$ cat config.mk
export PLATFORM = ihp-sg13g2
export DESIGN_NAME = chan_dump
export DESIGN_NICKNAME = d
export VERILOG_FILES = /design/src/rtl/la_pkg.sv /design/src/rtl/chan_dump.sv
export SDC_FILE = /design/constraint.sdc
export NUM_CORES = 1
export LEC_CHECK = 0
export ABC_CLOCK_PERIOD_IN_PS = 3500
export BUFFER_PORTS_ARGS = -buffer_cell sg13g2_buf_2
export CORE_AREA = 22 22 109 121
export DETAILED_ROUTE_END_ITERATION = 7
export DIE_AREA = 0 0 131 143
export MAX_ROUTING_LAYER = Metal4
export PLACE_DENSITY = 0.53
export SKIP_LAST_GASP = 1
export SLEW_MARGIN = 40
export SYNTH_ARGS = -nofsm -noshare
export SYNTH_HDL_FRONTEND = slang
export SYNTH_SLANG_ARGS = --single-unit
$ cat constraint.sdc
create_clock -name clk -period 3.5 [get_ports clk]
set_input_delay 0.35 -clock clk [delete_from_list [all_inputs] [get_ports clk]]
set_output_delay 0.35 -clock clk [all_outputs]
set_load 0.02 [all_outputs]
$ cat src/rtl/la_pkg.sv
// Shared definitions for the logic-analyser capture path: sample RAM geometry defaults
// and the dump FSM state encoding.
package la_pkg;

    localparam int unsigned DEF_ENTRIES = 384;
    localparam int unsigned DEF_LOG2    = 9;

    typedef enum logic [2:0] {
        StIdle     = 3'd0,
        StRd       = 3'd1,
        StRdWait   = 3'd2,
        StSend     = 3'd3,
        StWaitSent = 3'd4,
        StDone     = 3'd5
    } dump_state_t;

endpackage

$ cat src/rtl/chan_dump.sv
// Streams a finished capture out of the circular sample RAM, oldest sample first,
// one byte per UART transaction.
module chan_dump
    import la_pkg::*;
#(
    parameter int unsigned ENTRIES = DEF_ENTRIES,
    parameter int unsigned LOG2    = DEF_LOG2
) (
    input  logic            clk,
    input  logic            rst_n,
    input  logic            dump_start,
    input  logic [LOG2-1:0] start_addr,
    output logic            ren,
    output logic [LOG2-1:0] raddr,
    input  logic [7:0]      rdata,
    output logic [7:0]      resp_data,
    output logic            send_resp,
    input  logic            resp_sent,
    output logic            dumping,
    output logic            dump_done
);

    // Widened so the legality check still works when ENTRIES == 2**LOG2.
    localparam logic [LOG2:0]   EntriesW = (LOG2 + 1)'(ENTRIES);
    localparam logic [LOG2-1:0] LastIdx  = LOG2'(ENTRIES - 1);
    localparam logic [LOG2-1:0] One      = LOG2'(1);

    dump_state_t     state_q, state_d;
    logic [LOG2-1:0] raddr_q, raddr_d;
    logic [LOG2-1:0] rd_cnt_q, rd_cnt_d;
    logic [7:0]      resp_data_q, resp_data_d;
    logic            dumping_q, dumping_d;

    always_ff @(posedge clk or negedge rst_n) begin
        if (!rst_n) begin
            state_q     <= StIdle;
            raddr_q     <= '0;
            rd_cnt_q    <= '0;
            resp_data_q <= '0;
            dumping_q   <= 1'b0;
        end else begin
            state_q     <= state_d;
            raddr_q     <= raddr_d;
            rd_cnt_q    <= rd_cnt_d;
            resp_data_q <= resp_data_d;
            dumping_q   <= dumping_d;
        end
    end

    always_comb begin
        state_d     = state_q;
        raddr_d     = raddr_q;
        rd_cnt_d    = rd_cnt_q;
        resp_data_d = resp_data_q;
        dumping_d   = dumping_q;

        unique case (state_q)
            StIdle: begin
                if (dump_start) begin
                    // An out-of-range start address falls back to the first entry.
                    raddr_d   = ({1'b0, start_addr} >= EntriesW) ? '0 : start_addr;
                    rd_cnt_d  = '0;
                    dumping_d = 1'b1;
                    state_d   = StRd;
                end
            end
            StRd: begin
                state_d = StRdWait;
            end
            StRdWait: begin
                resp_data_d = rdata;
                state_d     = StSend;
            end
            StSend: begin
                state_d = StWaitSent;
            end
            StWaitSent: begin
                if (resp_sent) begin
                    if (rd_cnt_q == LastIdx) begin
                        state_d = StDone;
                    end else begin
                        rd_cnt_d = rd_cnt_q + One;
                        raddr_d  = (raddr_q == LastIdx) ? '0 : raddr_q + One;
                        state_d  = StRd;
                    end
                end
            end
            StDone: begin
                dumping_d = 1'b0;
                state_d   = StIdle;
            end
            default: begin
                dumping_d = 1'b0;
                state_d   = StIdle;
            end
        endcase
    end

    assign ren       = (state_q == StRd);
    assign send_resp = (state_q == StSend);
    assign dump_done = (state_q == StDone);
    assign raddr     = raddr_q;
    assign resp_data = resp_data_q;
    assign dumping   = dumping_q;

endmodule

==> metrics.md <==
| Metric | Value |
|---|---|
| CTS tree | done |
| Wire per inst | 27.0 µm |
| CTS buffer count | 9 |
| Kind of critical path | flop to flop |
| Total clock sinks | 30 |
| Clock tree buffer depth | 2 |
| P_int | 898 µW |
| Routed vias/inst | 6.20 |
| Worst skew pair latency | 0.22 ns |
| Worst-Margin Slew | 0.355 ns |
| Largest net degree at the start of global routing | 9 |
| Postcts setup bufs | 0 |
| Max-cap violations | 0 |
| Root buf cell | buf_4 |
| Max-slew headroom | 0.858 |
| # resized after CTS | 0 |
| Top cells by count, synth | dfrbpq_1, o21ai_1, a21oi_1, nand2_1 |
| GP Congestion | 0.659 |
| First-pass GRT wire length | 9330 µm |
| Wl on Metal2 | 3230 µm |
| FILL cells | 557 |
| Post-CTS Hold Buffers | 0 |
| Number of remaining DRC errors | 0 |
| CP Launch Point | rd_cnt_q[1]$_DFFE_PN0P_ |
| H-tree Lvls | 3 |
| Pins over their fanout limit | 0 |
| Area of the multi-input gates | 1240 µm² |
| Period utilization | 0.426 |
| Top post-synthesis cells by area | dfrbpq_1, mux2_1, o21ai_1 |
| Cells on Worst Hold Path | 1 |
| DR vias | 1371 |
| Die X | 131 µm |
| Register area share after synthesis | 0.518 |
| Mapped Cells | 165 |
| Leak | 337 nW |
| Logic pwr share | 0.319 |
| Power share of the clock group | 0.138 |
| Routed Antenna Nets | 0 |
| WP data required | 3.59 ns |
| Synthesized area per cell | 17.2 µm² |
| DP Cell Count | 210 |
| IO Pins | 42 |
| Mapped Area | 2840 µm² |
| Outcome | finished, final reports clean |
| Crit Path Max Fanout | 7 |
| Area delta synth->final | 18.2% |
| Hold WC Path Type | flop to flop |
| Fmax | 671 MHz |
| # Taps | 0 |
| Die area | 18700 µm² |
| Fin. Hold Viols | 0 |
| Tmin final | 1.49 ns |
| Top FF cell, synth | dfrbpq_1 |
| Starting Density | 0.332 |
| IO Port Bufs | 41 |
| Core Footprint | 8540 µm² |
| Routed wl Metal4 | 90 µm |
| Syn. warnings | 1 |
| # diodes | 0 |
| DRT iter0 DRCs | 75 |
| Reg-to-reg critical path startpoint | rd_cnt_q[1]$_DFFE_PN0P_ |
| Pins Over Slew Limit | 0 |
| NetSw | 390 µW |
| R2R depth | 6 |
| Part of the power in registers | 0.543 |
| Syn_nets | 186 |
| Grt total ovfl | 0 |
| Post-DP HPWL | 4530 µm |
| Cell row count | 26 |
| Cell with the most instances after synthesis | dfrbpq_1 |
| Share of cells above drive strength 1 | 0.249 |
| Crit path launch type | flop |
| P per Cell Area | 384 nW/µm² |
| Critical Path Sink Type | flop |
| Worst vdd ir | 5.70 mV |
| Setup_tns | 0 ns |
| Nets | 242 |
| Synth Register Bits | 30 |
| RSZ-0062 raised after global routing | false |
| Metal3 wire length | 2660 µm |
| Area leader, netlist | dfrbpq_1 |
| Sw Share | 0.302 |
| Top cell type's share of synthesized area | 0.518 |
| Skew final | 0.00384 ns |
| GRT Overall Usage | 0.0652 |
| Pre-antenna DRT Iters | 4 |
| Clock Pin Slew Worst Setup and Hold Paths | 0.04 ns |
| Initial antenna violation count | 0 |
| Final cell count without fillers | 221 |
| Synth cell types | 28 |
| Post-Route WL | 5980 µm |
| Vias in the first global route | 1414 |
| Hold_sp | rd_cnt_q[4]$_DFFE_PN0P_ |
| Die height | 143 µm |
| # setup viols final | 0 |
| CP arrival | 1.58 ns |
| Storage cell area | 1470 µm² |
| Total Power | 1.29 mW |
==> cell families (layout without fill, tap and decap cells) <==
| logic type | Yosys count | count (layout) | synth area share |
|---|---|---|---|
| and+or+nand+nor | 58 | 58 | 0.198 |
| AOI/OAI and AO/OA | 51 | 51 | 0.180 |
| DFF | 30 | 30 | 0.518 |
| buffers and inverters | 17 | 73 | 0.0467 |
| muxes | 9 | 9 | 0.0576 |
==> stage by stage <==
| stage | util | instance area, µm² | setup WS [ns] | hold WS, ns |
|---|---|---|---|---|
| 5_1_grt | 0.393 | 3350 | 1.87 | 0.293 |
| 3_3_place_gp | 0.376 | 3210 | 1.99 | 0.292 |
| 6_report | 0.393 | 3350 | 2.01 | 0.300 |
| 3_5_place_dp | 0.376 | 3210 | 2.02 | 0.293 |
| 2_1_floorplan | - | 2840 | 2.37 | 0.271 |
| 4_1_cts | 0.393 | 3350 | 2.02 | 0.298 |
==> power by group through the flow <==
stage / registers, mW / logic [mW] / clock network, mW
finish: 0.699 / 0.411 / 0.178
global route: 0.710 / 0.452 / 0.200
CTS: 0.700 / 0.416 / 0.184
detailed placement: 0.703 / 0.416 / 0
global placement: 0.706 / 0.414 / 0
floorplan: 0.739 / 0.230 / 0
==> critical path, stage by stage (launching register included) <==
cell and delay (ns):
dfrbpq_1 0.24, nand4_1 0.21, or4_1 0.27, o21ai_1 0.28, buf_1 0.21, o21ai_1 0.09, o21ai_1 0.04
==> layer usage <==
metal	vias up	GRT usage	part of all wire
Metal4	0	0	0.015
Metal5	-	-	0
Metal3	17	0.0737	0.44
Metal2	619	0.119	0.54
Metal1	735	-	-
==> sequential cells by signal, indices dropped and copies added, names as in the netlist <==
name / count
raddr: 9
rd_cnt_q: 9
resp_data: 8
dumping: 1
state_q: 3
==> placed cells by master (no fill, tap or decap) <==
cell type	instances
dfrbpq_1	30
or4_1	1
buf_2	41
o21ai_1	18
nor2_2	1
nand2_1	11
a21oi_1	17
nand2_2	1
nand3_1	6
mux2_1	9
or2_1	3
nor3_2	1
nor4_1	3
nand4_1	5
nand3b_1	4
nor3_1	1
nor2b_1	3
buf_1	12
a21o_1	6
and2_1	6
a22oi_1	8
and3_1	2
inv_1	11
nor2_1	7
a21oi_2	2
and4_1	3
buf_4	9
==> final timing paths <==
| check | slack (ns) | end |
|---|---|---|
| worst max register to register | 2.01 | raddr[1]$_DFFE_PN0P_ |
| max in group asynchronous | 2.64 | rd_cnt_q[3]$_DFFE_PN0P_ |
| worst max-delay path | 2.01 | raddr[1]$_DFFE_PN0P_ |
| worst min register to register | 0.30 | rd_cnt_q[4]$_DFFE_PN0P_ |
| min in group asynchronous | 0.31 | raddr[0]$_DFFE_PN0P_ |
| worst min-delay path | 0.30 | rd_cnt_q[4]$_DFFE_PN0P_ |
==> cell type report <==
cell class	count	share of cell area
Sequential cell	30	0.438
Inverter	9	0.0146
Clock inverter	2	0.00324
Timing Repair Buffer	53	0.137
Clock buffer	9	0.0389
Multi-Input combinational cell	118	0.368
No activity file was read; power rests on OpenSTA's default activity.
